$ cat config.mk
export PLATFORM = asap7
export DESIGN_NAME = pc_predict_unit
export DESIGN_NICKNAME = d
export VERILOG_FILES = /design/src/rtl/pc_predict_unit.sv
export SDC_FILE = /design/constraint.sdc
export NUM_CORES = 1
export LEC_CHECK = 0
export BUFFER_PORTS_ARGS = -buffer_cell BUFx2_ASAP7_75t_R
export CAP_MARGIN = 10
export CORE_ASPECT_RATIO = 0.7
export CORE_MARGIN = 1
export CORE_UTILIZATION = 45
export CORNER = TC
export DETAILED_ROUTE_END_ITERATION = 8
export GPL_ROUTABILITY_DRIVEN = 0
export PLACE_DENSITY_LB_ADDON = 0.08
export RECOVER_POWER = 25
export SLEW_MARGIN = 10
export SYNTH_ARGS = -nofsm -noshare
export SYNTH_HDL_FRONTEND = slang
export SYNTH_SLANG_ARGS = --single-unit
$ cat constraint.sdc
# times in ps, capacitances in fF
create_clock -name i_clk -period 820 [get_ports i_clk]
set_input_delay 123 -clock i_clk [delete_from_list [all_inputs] [get_ports i_clk]]
set_output_delay 123 -clock i_clk [all_outputs]
set_load 0.5 [all_outputs]
$ cat src/rtl/pc_predict_unit.sv
// pc_predict_unit: fetch-stage PC register with priority next-PC select and a direct-mapped BTB
module pc_predict_unit #(
    parameter int               WIDTH        = 32,
    parameter logic [WIDTH-1:0] RESET_VECTOR = '0,
    parameter logic [WIDTH-1:0] EXC_VECTOR   = 32'h80000004,
    parameter int               BTB_ENTRIES  = 8
) (
    input  logic             i_clk,
    input  logic             i_rst,
    input  logic             i_stall,
    input  logic             i_exc_req,
    input  logic             i_redirect_valid,
    input  logic [WIDTH-1:0] i_redirect_pc,
    input  logic             i_upd_valid,
    input  logic [WIDTH-1:0] i_upd_pc,
    input  logic [WIDTH-1:0] i_upd_target,
    input  logic             i_upd_taken,
    output logic [WIDTH-1:0] o_pc,
    output logic [WIDTH-1:0] o_pc4,
    output logic             o_pred_taken,
    output logic [WIDTH-1:0] o_pred_target
);
    localparam int IDX = $clog2(BTB_ENTRIES);
    localparam int TW  = WIDTH - IDX - 2;

    logic [WIDTH-1:0]       r_pc;
    logic [BTB_ENTRIES-1:0] r_valid;
    logic [TW-1:0]          r_tag [BTB_ENTRIES];
    logic [WIDTH-1:0]       r_tgt [BTB_ENTRIES];
    logic [1:0]             r_ctr [BTB_ENTRIES];

    logic [IDX-1:0]   w_idx;
    logic [IDX-1:0]   w_uidx;
    logic             w_hit;
    logic             w_uhit;
    logic             w_pred;
    logic [WIDTH-1:0] w_pc4;
    logic [WIDTH-1:0] w_next;
    logic             w_unused;

    // The low two PC bits never select or tag a BTB entry.
    assign w_unused = &{1'b0, i_upd_pc[1:0]};

    // Lookup for the fetch PC, hit test for the training PC, and the next-PC priority chain.
    always_comb begin
        w_idx  = r_pc[IDX+1:2];
        w_pc4  = r_pc + WIDTH'(4);
        w_hit  = r_valid[w_idx] && (r_tag[w_idx] == r_pc[WIDTH-1:IDX+2]);
        w_pred = w_hit && r_ctr[w_idx][1];
        w_uidx = i_upd_pc[IDX+1:2];
        w_uhit = r_valid[w_uidx] && (r_tag[w_uidx] == i_upd_pc[WIDTH-1:IDX+2]);
        w_next = i_exc_req        ? EXC_VECTOR    :
                 i_redirect_valid ? i_redirect_pc :
                 i_stall          ? r_pc          :
                 w_pred           ? r_tgt[w_idx]  : w_pc4;
    end

    // PC register and valid bits; reset clears every entry so stale contents are never trusted.
    always_ff @(posedge i_clk) begin
        if (!i_rst) begin
            r_pc    <= RESET_VECTOR;
            r_valid <= '0;
        end else begin
            r_pc <= w_next;
            if (i_upd_valid && i_upd_taken && !w_uhit)
                r_valid[w_uidx] <= 1'b1;
        end
    end

    // Entry payload training: saturating counter on a hit, fresh weakly-taken allocation on a taken miss.
    always_ff @(posedge i_clk) begin
        if (i_rst && i_upd_valid) begin
            if (w_uhit) begin
                r_ctr[w_uidx] <= i_upd_taken ? ((r_ctr[w_uidx] == 2'd3) ? 2'd3 : r_ctr[w_uidx] + 2'd1)
                                             : ((r_ctr[w_uidx] == 2'd0) ? 2'd0 : r_ctr[w_uidx] - 2'd1);
                if (i_upd_taken)
                    r_tgt[w_uidx] <= i_upd_target;
            end else if (i_upd_taken) begin
                r_tag[w_uidx] <= i_upd_pc[WIDTH-1:IDX+2];
                r_tgt[w_uidx] <= i_upd_target;
                r_ctr[w_uidx] <= 2'b10;
            end
        end
    end

    assign o_pc          = r_pc;
    assign o_pc4         = w_pc4;
    assign o_pred_taken  = w_pred;
    assign o_pred_target = w_pred ? r_tgt[w_idx] : w_pc4;
endmodule

==> summary.md, run 1 <==
| Metric | Value |
|---|---|
| Most frequent cells in the layout | AO21x1, DFFHQNx1, NOR2x1, BUFx2, INVx1 |
| Hold Crit Class | primary input to register |
| Fin. max-slew vios | 390 |
| CTS sink cnt | 528 |
| Total Power | 2.50 mW |
| Cell accounting for the most synthesized area | DFFHQNx1 |
| Setup TNS | -17.7 ps |
| Worst R2R End | o_pc[12] |
| YS warnings | 1 |
| Die height | 27.3 microns |
| Post-Place Setup Slack | 47.3 ps |
| Startpoint of the worst hold path | i_upd_target[28] |
| Crit path time final | 833 ps |
| DRC | 0 |
| Synth Net Count | 3460 |
| Dominant cells by area after synthesis | DFFHQNx1, AO21x1, NOR2x1, BUFx2, OA211x2 |
| Fin. Hold Viols | 0 |
| Reg2reg start | o_pc[2] |
| Gate Count Post-Synth | 3357 |
| Placed Cells | 3563 |
| Layout fillers | 4655 |
| Max VDD drop | 2.06 mV |
| DR iter-0 viols | 856 |
| Register area share after synthesis | 37.3% |
| Hold_buf cts | 0 |
| DRT antenna net count | 0 |
| First-pass detailed-route iteration total | 4 |
| Leakage | 375 nW |
| Setup ws final | -13.5 ps |
| Finished Cell Area | 440 sq um |
| Crit path DAT | 710 ps |
| Vias | 32300 |
| Ys async rst share | 0% |
| # IOs | 200 |
| RSZ-0062 raised after global routing | yes |
| Finished Core Util | 48.4% |
| Cells on worst reg2reg path | 14 |
| Starting Density | 45.5% |
| Crit-path max FO | 29 |
| Final worst-path cycle share | 102% |
| Primary FF master, synth | DFFHQNx1 |
| Global route overflow | 0 |
| GR Util All Layers | 13.5% |
| Syn-to-layout area delta | 6.52% |
| Leading cell type in the layout, fill and taps excluded | AO21x1 |
| Num CTS Buffers | 29 |
| Crit path launch | o_pc[2] |
| Setup violations, final | 3 |
| Via density per instance | 8.85 |
| PortBufs | 197 |
| Site row count | 93 |
| Mapped cell area | 413 sq um |
| Die area | 1050 sq um |
| Worst clock skew | 12.1 ps |
| H-Tree Depth | 1 |
| Nets | 3498 |
| Routed len/inst | 3.38 microns |
| FF-to-FF setup slack | 187 ps |
| Run status | complete, but fails checks |
| CP Capture Point | o_pred_target[12] |
| WS Path Type | register to primary output |
| Crit end category | primary output |
| Die X | 38.2 microns |
| Required time of the critical path | 697 ps |
| Fraction of final layout cells sized beyond drive strength 1 | 27.5% |
| Min Hold Slack | 46.5 ps |
| Drt total wl | 12.3 mm |
| Slew HR | -17.6% |
| Largest net degree at the start of global routing | 124 |
| Startpoint types | register |
| Clock Pin Slew Worst Setup and Hold Paths | 23 ps |
| Antenna Cells | 0 |
| First-pass GRT wire length | 17.4 mm |
| Synth Register Bits | 528 |
| Clock tree buffer depth | 3 |
| Pwr dens | 5680 nW/um^2 |
| Vias in the first global route | 27300 |
| CTS tree | done |
| CTS Root Cell | BUFx8 |
| Cell Area, Placed | 421 sq um |
| Final std cells w/o fill | 3650 |
| Core area | 908 sq um |
| Max Cap Viol | 0 |
| Distinct cells, synth | 40 |
| Hpwl dp | 8.20 mm |
| Worst-Margin Slew | 376 ps |
| Worst-Skew Late Latency | 105 ps |
| Failing checks | max-slew violations, negative setup slack |
| Syn_area_per_cell | 0.123 sq um |
| Fmax | 1.20 GHz |
| Yosys top cell area share | 37.3% |
[cells in the mapped netlist, types with 8 or more instances]
cell type  number
AO21x1        705
DFFHQNx1      528
NOR2x1        511
BUFx2         301
INVx1         176
AND2x2        163
NAND2x1       156
OA211x2       143
OA21x2         78
OR3x1          78
AND3x1         76
OR2x2          74
AOI21x1        45
AO32x1         43
OR4x1          39
AOI211x1       31
XNOR2x2        31
OA22x2         27
OAI21x1        27
OAI22x1        21
AO33x2         16
OR5x1          14
AOI22x1        10
AND4x1          8
NOR3x1          8
[flip-flops by register name, summed over array words and instances, names as in the netlist]
register / cells
r_tag: 216
o_pc: 32
r_ctr: 16
r_valid: 8
r_tgt: 256
[logic make-up after synthesis]
group | share of synthesized area (%)
xor gates and xnor gates | 1.40
AOI/OAI and AO/OA | 29.7
and+or+nand+nor | 24.4
adders and majority gates | 0.0635
buffers and inverters | 7.22
DFF | 37.3
[worst max-delay path, stage by stage (launching register included)]
cell and delay (ps):
DFFHQNx3 89, BUFx6f 31, BUFx24 27, NAND2x2 23, OA211x2 32, AOI21x1 19
AO33x2 51, OR5x1 48, OR4x1 48, OR5x1 54, BUFx3 26, BUFx12f 20
AOI211x1 43, AO21x1 29, BUFx2 19
[how the worst min path moves through the flow]
| stage | slack (ps) | to | cells after the start |
|---|---|---|---|
| 3_5_place_dp | 70 | r_valid[4] | 2 |
| 4_1_cts | 43 | r_tgt[6][28] | 2 |
| 6_report | 46 | r_tgt[2][28] | 2 |
| 5_1_grt | 43 | r_tgt[2][28] | 2 |
| 3_3_place_gp | 70 | r_valid[4] | 2 |
| 2_1_floorplan | 67 | r_valid[4] | 2 |
[area by class of cell]
cell class	instances	area, sq um	area share (%)
Inverter	176	8.02	1.82
Clock inverter	6	0.744	0.169
Multi-Input combinational cell	2350	230	52.2
Sequential cell	528	154	35.0
Clock buffer	47	12.7	2.88
Timing Repair Buffer	310	28.0	6.36
Tap cell	233	6.79	1.54
[layer usage]
metal | up-vias | wire length [microns] | global-route usage (%)
M3 | 2503 | 5370 | 24.9
M7 | - | 0 | 0
M4 | 243 | 1610 | 4.60
M1 | 11600 | - | -
M5 | 6 | 314 | 2.09
M6 | 0 | 5 | 0
M2 | 18000 | 5040 | 34.7
[timing repair]
item	CTS	global route
gates resized for setup	19	14
endpoints found under the hold margin	0	0
pin swaps	7	25
setup buffers	12	17
endpoints found under the setup margin	34	28
cloned	2	2
[report_power, final]
group	internal [mW]	switching, mW	total [mW]
Combinational	0.397	0.290	0.687
Sequential	1.05	0.157	1.20
Clock	0.329	0.280	0.609
Power figures use the tool's default switching activity.
==> run 2: changes to the inputs <==
Settings changed: ABC_AREA set to 1.
==> run 2 against run 1 <==
Power is 4.0% lower. Via count is 6.7% higher. Highest routed layer is now M5. Register-to-register slack better by 37 ps. Utilization is 2.0 points lower. Critical endpoint is now o_pred_target[10]. Count of clock-buffer cells in the layout is 3 lower. Non-clock buffer count is 37 lower. Sequential cell count stayed put. Synthesized area is 19% higher. The flow finishes with violations (max-capacitance violations, max-slew violations). Largest cell class unchanged.
==> summary.md, run 2 <==
| Metric | Value |
|---|---|
| Most frequent cells in the layout | NAND2x1, DFFHQNx1, NOR2x1, OAI21x1, INVx1 |
| Fmax | 1.25 GHz |
| CTS sink cnt | 528 |
| Nets | 4127 |
| Cell accounting for the most synthesized area | DFFHQNx1 |
| Compound-cell area share of the yosys netlist | 31.2% |
| RSZ-0062 raised after global routing | yes |
| Setup ws final | 17.0 ps |
| CP most frequent cell | AO21x1 |
| Crit path time final | 803 ps |
| Synth cell count leaders | NAND2x1, DFFHQNx1, NOR2x1 |
| Primary FF master, synth | DFFHQNx1 |
| DR WL M3 | 5.70 mm |
| Clock Pin Slew Worst Setup and Hold Paths | 19 ps |
| Gate Count Post-Synth | 4030 |
| DR iter-0 viols | 404 |
| Synth Net Count | 4133 |
| M2 Wirelength | 5.78 mm |
| Worst-Skew Late Latency | 106 ps |
| Crit path launch | o_pc[2] |
| Most flops, register | r_tgt |
| Hold Crit Class | primary input to register |
| Startpoint types | register |
| Most common cell in the netlist | NAND2x1 |
| FF-to-FF setup slack | 225 ps |
| Antenna Cells | 0 |
| CP Capture Point | o_pred_target[10] |
| Largest net degree at the start of global routing | 83 |
| Fraction of final layout cells sized beyond drive strength 1 | 18.0% |
| Min Hold Slack | 41.6 ps |
| GR Util All Layers | 12.2% |
| Hpwl dp | 8.46 mm |
| Routed len/inst | 2.97 microns |
| Global route overflow | 0 |
| Fin. Hold Viols | 0 |
| Crit-path slowest cell | DFFHQNx3 |
| # IOs | 200 |
| Adder-cell share of the synthesized area | 0.0267% |
| CTS tree | done |
| Die area | 1230 sq um |
| WS Path Type | register to primary output |
| Die height | 29.7 microns |
| Ys async rst share | 0% |
| H-Tree Depth | 1 |
| Num CTS Buffers | 29 |
| Dominant cells by area after synthesis | DFFHQNx1, NAND2x1, OAI21x1, NOR2x1, AOI21x1 |
| Register area share after synthesis | 31.3% |
| Worst R2R End | o_pc[6] |
| Required time of the critical path | 697 ps |
| Crit-path max FO | 45 |
| Vias | 34500 |
| Crit-path cells | INVx6 -> BUFx12f -> BUFx3 -> NAND2x1 -> AO21x1 -> AO21x1 -> AOI21x1 -> NOR2x1 -> NAND2x1 -> NOR2x1 -> NAND3x1 -> BUFx6f -> NOR3x2 -> AO21x1 -> BUFx2 |
| Finished Cell Area | 505 sq um |
| Final worst-path cycle share | 97.9% |
| Yosys top cell area share | 31.3% |
| Crit path DAT | 680 ps |
| Vias in the first global route | 29200 |
| Slew HR | -60.5% |
| Largest family of logic cells by synthesized area | compound AO/OA/AOI/OAI gates |
| Mapped cell area | 492 sq um |
| DRT antenna net count | 0 |
| Hold_buf cts | 0 |
| YS warnings | 1 |
| Max VDD drop | 1.92 mV |
| PortBufs | 197 |
| Cells on worst reg2reg path | 16 |
| Distinct cells, synth | 42 |
| Drt total wl | 12.8 mm |
| Setup TNS | 0 ps |
| Site row count | 102 |
| Fin. max-slew vios | 343 |
| Worst clock skew | 12.4 ps |
| Clock tree buffer depth | 3 |
| DRC | 0 |
| Die X | 41.5 microns |
| Post-Place Setup Slack | 132 ps |
| Failing checks | max-capacitance violations, max-slew violations |
| Reg2reg start | o_pc[2] |
| First-pass detailed-route iteration total | 4 |
| First-pass GRT wire length | 18.4 mm |
| CTS Root Cell | BUFx8 |
| Max Cap Viol | 1 |
| Synth Register Bits | 528 |
| Syn_area_per_cell | 0.122 sq um |
| Leading cell type in the layout, fill and taps excluded | NAND2x1 |
| Max FFs per register | 256 |
| Core area | 1090 sq um |
| Syn-to-layout area delta | 2.62% |
| XOR/XNOR share of the synthesized area | 1.54% |
| Crit end category | primary output |
| Post-synthesis simple-gate area fraction | 25.7% |
| Via density per instance | 8.02 |
| Starting Density | 45.2% |
| CP max stage delay | 87 ps |
| Setup violations, final | 0 |
| M4 WL post-DR | 974 microns |
| Run status | complete, but fails checks |
| Worst-Margin Slew | 514 ps |
| Cell Area, Placed | 491 sq um |
| Pwr dens | 4760 nW/um^2 |
| Leakage | 419 nW |
[run 2: cell families after synthesis]
logic type                 count (synthesis)
adders and majority gates                  1
DFF                                      528
and+or+nand+nor                         1352
AOI/OAI and AO/OA                       1376
buffers and inverters                    726
xor gates and xnor gates                  47
[run 2: through the flow]
step	power (mW)	std cells	util [%]
2_1_floorplan	1.76	4030	-
3_3_place_gp	1.85	4244	45.2
3_5_place_dp	1.85	4244	45.2
4_1_cts	2.40	4295	46.3
5_1_grt	2.47	4300	46.4
6_report	2.40	4300	46.4
[run 2: power by group]
group | leakage (nW) | total [mW] | internal [mW] | switching [mW]
clock | 18.1 | 0.572 | 0.290 | 0.282
combinational | 281 | 0.673 | 0.301 | 0.372
sequential | 120 | 1.16 | 1.02 | 0.138
[run 2: cell type report]
cell class / instances / area [sq um]
well taps: 256 / 7.46
fillers: 5903 / 582
repair buffers: 273 / 23.3
clock inverters: 7 / 0.612
clock buffers: 44 / 11.3
multi-input cells: 2777 / 290
flip-flops and latches: 528 / 154
inverters: 415 / 18.5
[run 2: worst max-delay path, delay by kind of cell, from the launching register on]
kind                   cells  cell delay [ps]
AOI/OAI and AO/OA          4              102
buffers and inverters      5              179
DFF                        1               87
and+or+nand+nor            6              129
[run 2: worst min path at each step]
stage / end / cells past startpoint / startpoint / slack, ps
floorplan: r_tag[0][19] / 1 / r_tag[0][19] / 50
global placement: r_tag[3][26] / 1 / r_tag[3][26] / 52
detailed placement: r_tag[7][2] / 1 / r_tag[7][2] / 52
CTS: o_pc[10] / 3 / i_redirect_pc[10] / 32
global route: o_pc[10] / 3 / i_redirect_pc[10] / 32
finish: o_pc[10] / 3 / i_redirect_pc[10] / 42
[run 2: repair_timing]
item,4_1_cts,5_1_grt
setup endpoints to repair,0,28
resized for setup,0,25
setup buffers,0,4
[run 2: per-layer routing]
| metal | GRT usage, % | share of wire [%] |
|---|---|---|
| M7 | 0 | 0 |
| M6 | 0 | 0 |
| M5 | 1.78 | 2.4 |
| M4 | 1.99 | 7.6 |
| M3 | 22.7 | 45 |
| M2 | 33.1 | 45 |
==> run 3: changes to the inputs <==
Settings changed: CORE_ASPECT_RATIO 0.7 to 1.4.
==> run 3 against run 2 <==
The run ends with max-slew violations unresolved. Count of clock-buffer cells in the layout rose by 2. Sequential share of layout area decreased by 0.29 points. Utilization grew 0.61 points. Clock power is 12% higher. Global-route usage increased by 0.12 points. Combinational power barely moved. Worst hold slack worse by 6.9 ps. Clock skew rose by 2.9 ps. First-iteration DRC count is 23% higher. Routed wire length is 0.57% higher. Critical path depth decreased by 1.
==> summary.md, run 3 (synthesized netlist as in run 2, its figures left out) <==
| Metric | Value |
|---|---|
| Syn-to-layout area delta | 3.60% |
| DR iter-0 viols | 495 |
| Fin. Hold Viols | 0 |
| Largest net degree at the start of global routing | 100 |
| Clock tree buffer depth | 3 |
| First-pass GRT wire length | 18.6 mm |
| Hpwl dp | 8.63 mm |
| Required time of the critical path | 697 ps |
| Die X | 29.9 microns |
| Most flops, register | r_tgt |
| Worst-Skew Late Latency | 110 ps |
| Final worst-path cycle share | 97.8% |
| Global route overflow | 0 |
| Min-Delay Path Depth | 3 |
| Crit-path cells | BUFx3 -> NOR2x2 -> INVx2 -> OAI22x1 -> OAI21x1 -> NAND2x1 -> XOR2x2 -> NAND2x1 -> NOR2x1 -> NAND3x1 -> BUFx6f -> NOR3x1 -> AO21x1 -> BUFx2 |
| Layout fillers | 6026 |
| Setup TNS | 0 ps |
| CTS Root Cell | BUFx8 |
| Slew HR | -21.8% |
| Crit path time final | 802 ps |
| Max VDD drop | 1.92 mV |
| Fin. max-slew vios | 452 |
| CTS tree | done |
| Max Cap Viol | 0 |
| Pwr dens | 4840 nW/um^2 |
| DRC | 0 |
| Worst R2R End | o_pc[14] |
| Max FFs per register | 256 |
| Crit path DAT | 679 ps |
| RSZ-0062 raised after global routing | no |
| CP most frequent cell | NAND2x1 |
| Min Hold Slack | 34.7 ps |
| M4 WL post-DR | 855 microns |
| Fraction of final layout cells sized beyond drive strength 1 | 17.9% |
| Die height | 41.1 microns |
| Via density per instance | 7.73 |
| Crit path buf inv count | 4 |
| Drt total wl | 12.8 mm |
| Cell Area, Placed | 495 sq um |
| Routed len/inst | 2.91 microns |
| GR Util All Layers | 12.3% |
| # IOs | 200 |
| Core area | 1080 sq um |
| Worst clock skew | 15.3 ps |
| Top delay family on crit path | buffers and inverters |
| WS Path Type | register to primary output |
| Failing checks | max-slew violations |
| Fmax | 1.25 GHz |
| Reg2reg start | o_pc[2] |
| Vias in the first global route | 30100 |
| CP max stage delay | 92 ps |
| Finished Cell Area | 510 sq um |
| Site row count | 144 |
| FF-to-FF setup slack | 226 ps |
| DRT antenna net count | 0 |
| Starting Density | 45.4% |
| CTS sink cnt | 528 |
| Num CTS Buffers | 30 |
| First-pass detailed-route iteration total | 4 |
| M2 Wirelength | 5.28 mm |
| Crit end category | primary output |
| Total Power | 2.47 mW |
| Leakage | 423 nW |
| Setup violations, final | 0 |
| Startpoint of the worst hold path | i_redirect_pc[29] |
| Hold Crit Class | primary input to register |
| Worst-Margin Slew | 390 ps |
| PortBufs | 197 |
| Nets | 4129 |
| Cells on worst reg2reg path | 17 |
| DR WL M3 | 6.55 mm |
| Most frequent cells in the layout | NAND2x1, DFFHQNx1, NOR2x1, OAI21x1, INVx1 |
| Crit-path max FO | 32 |
| Die area | 1230 sq um |
| Vias | 34100 |
| Hold Path End | o_pc[29] |
| Startpoint types | register |
| Hold_buf cts | 0 |
| Antenna Cells | 0 |
| Crit-path slowest cell | DFFHQNx3 |
| Run status | complete, but fails checks |
| Clock Pin Slew Worst Setup and Hold Paths | 18 ps |
| Leading cell type in the layout, fill and taps excluded | NAND2x1 |
| H-Tree Depth | 1 |
==> run 3: layout make-up <==
class / count / area (sq um) / area share (%)
clock buffers: 46 / 12.7 / 2.50
clock inverters: 10 / 1.76 / 0.346
inverters: 415 / 18.7 / 3.67
multi-input cells: 2776 / 288 / 56.5
flip-flops and latches: 528 / 154 / 30.2
well taps: 361 / 10.5 / 2.07
repair buffers: 275 / 23.8 / 4.68
==> run 3: metrics by stage <==
step | worst slack (ps) | instances | util, %
after global routing | 0.278 | 4411 | 47.0
after CTS | 2.59 | 4409 | 47.0
after floorplan | 296 | 4030 | -
final | 18.2 | 4411 | 47.0
after global placement | 123 | 4353 | 45.7
after detailed placement | 124 | 4353 | 45.7
==> run 3: worst min-delay path, cell delays in order <==
cell	delay (ps)
BUFx2	16
AOI22x1	11
AOI21x1	10
==> run 3: per-layer routing <==
layer / part of all wire [%] / track usage (%) / vias up
M7: 0 / 0 / -
M2: 41 / 29.3 / 19600
M5: 1.2 / 1.25 / 0
M3: 51 / 26.4 / 1353
M6: 0 / 0 / 0
M1: - / - / 13000
M4: 6.7 / 2.26 / 112
==> run 3: where the power goes <==
group | total, mW | switching [mW] | leakage [nW] | internal (mW)
sequential | 1.16 | 0.139 | 120 | 1.02
clock | 0.639 | 0.300 | 21.5 | 0.339
combinational | 0.671 | 0.371 | 281 | 0.300
total | 2.47 | 0.810 | 423 | 1.66
==> run 3: repair_timing <==
action / 4_1_cts / 5_1_grt
resized for setup: 0 / 16
endpoints found under the setup margin: 0 / 32
setup buffers: 0 / 2
==> run 3: worst max-delay path by stage <==
stage                startpoint                end  slack, ps  cells after the start
floorplan               o_pc[2]  o_pred_target[10]        296                     15
global placement    i_upd_pc[4]       r_tag[0][18]        123                     17
detailed placement  i_upd_pc[4]       r_tag[4][22]        124                     17
CTS                     o_pc[2]  o_pred_target[21]          3                     16
global route            o_pc[2]   o_pred_target[8]        0.3                     14
finish                  o_pc[2]   o_pred_target[6]         18                     14
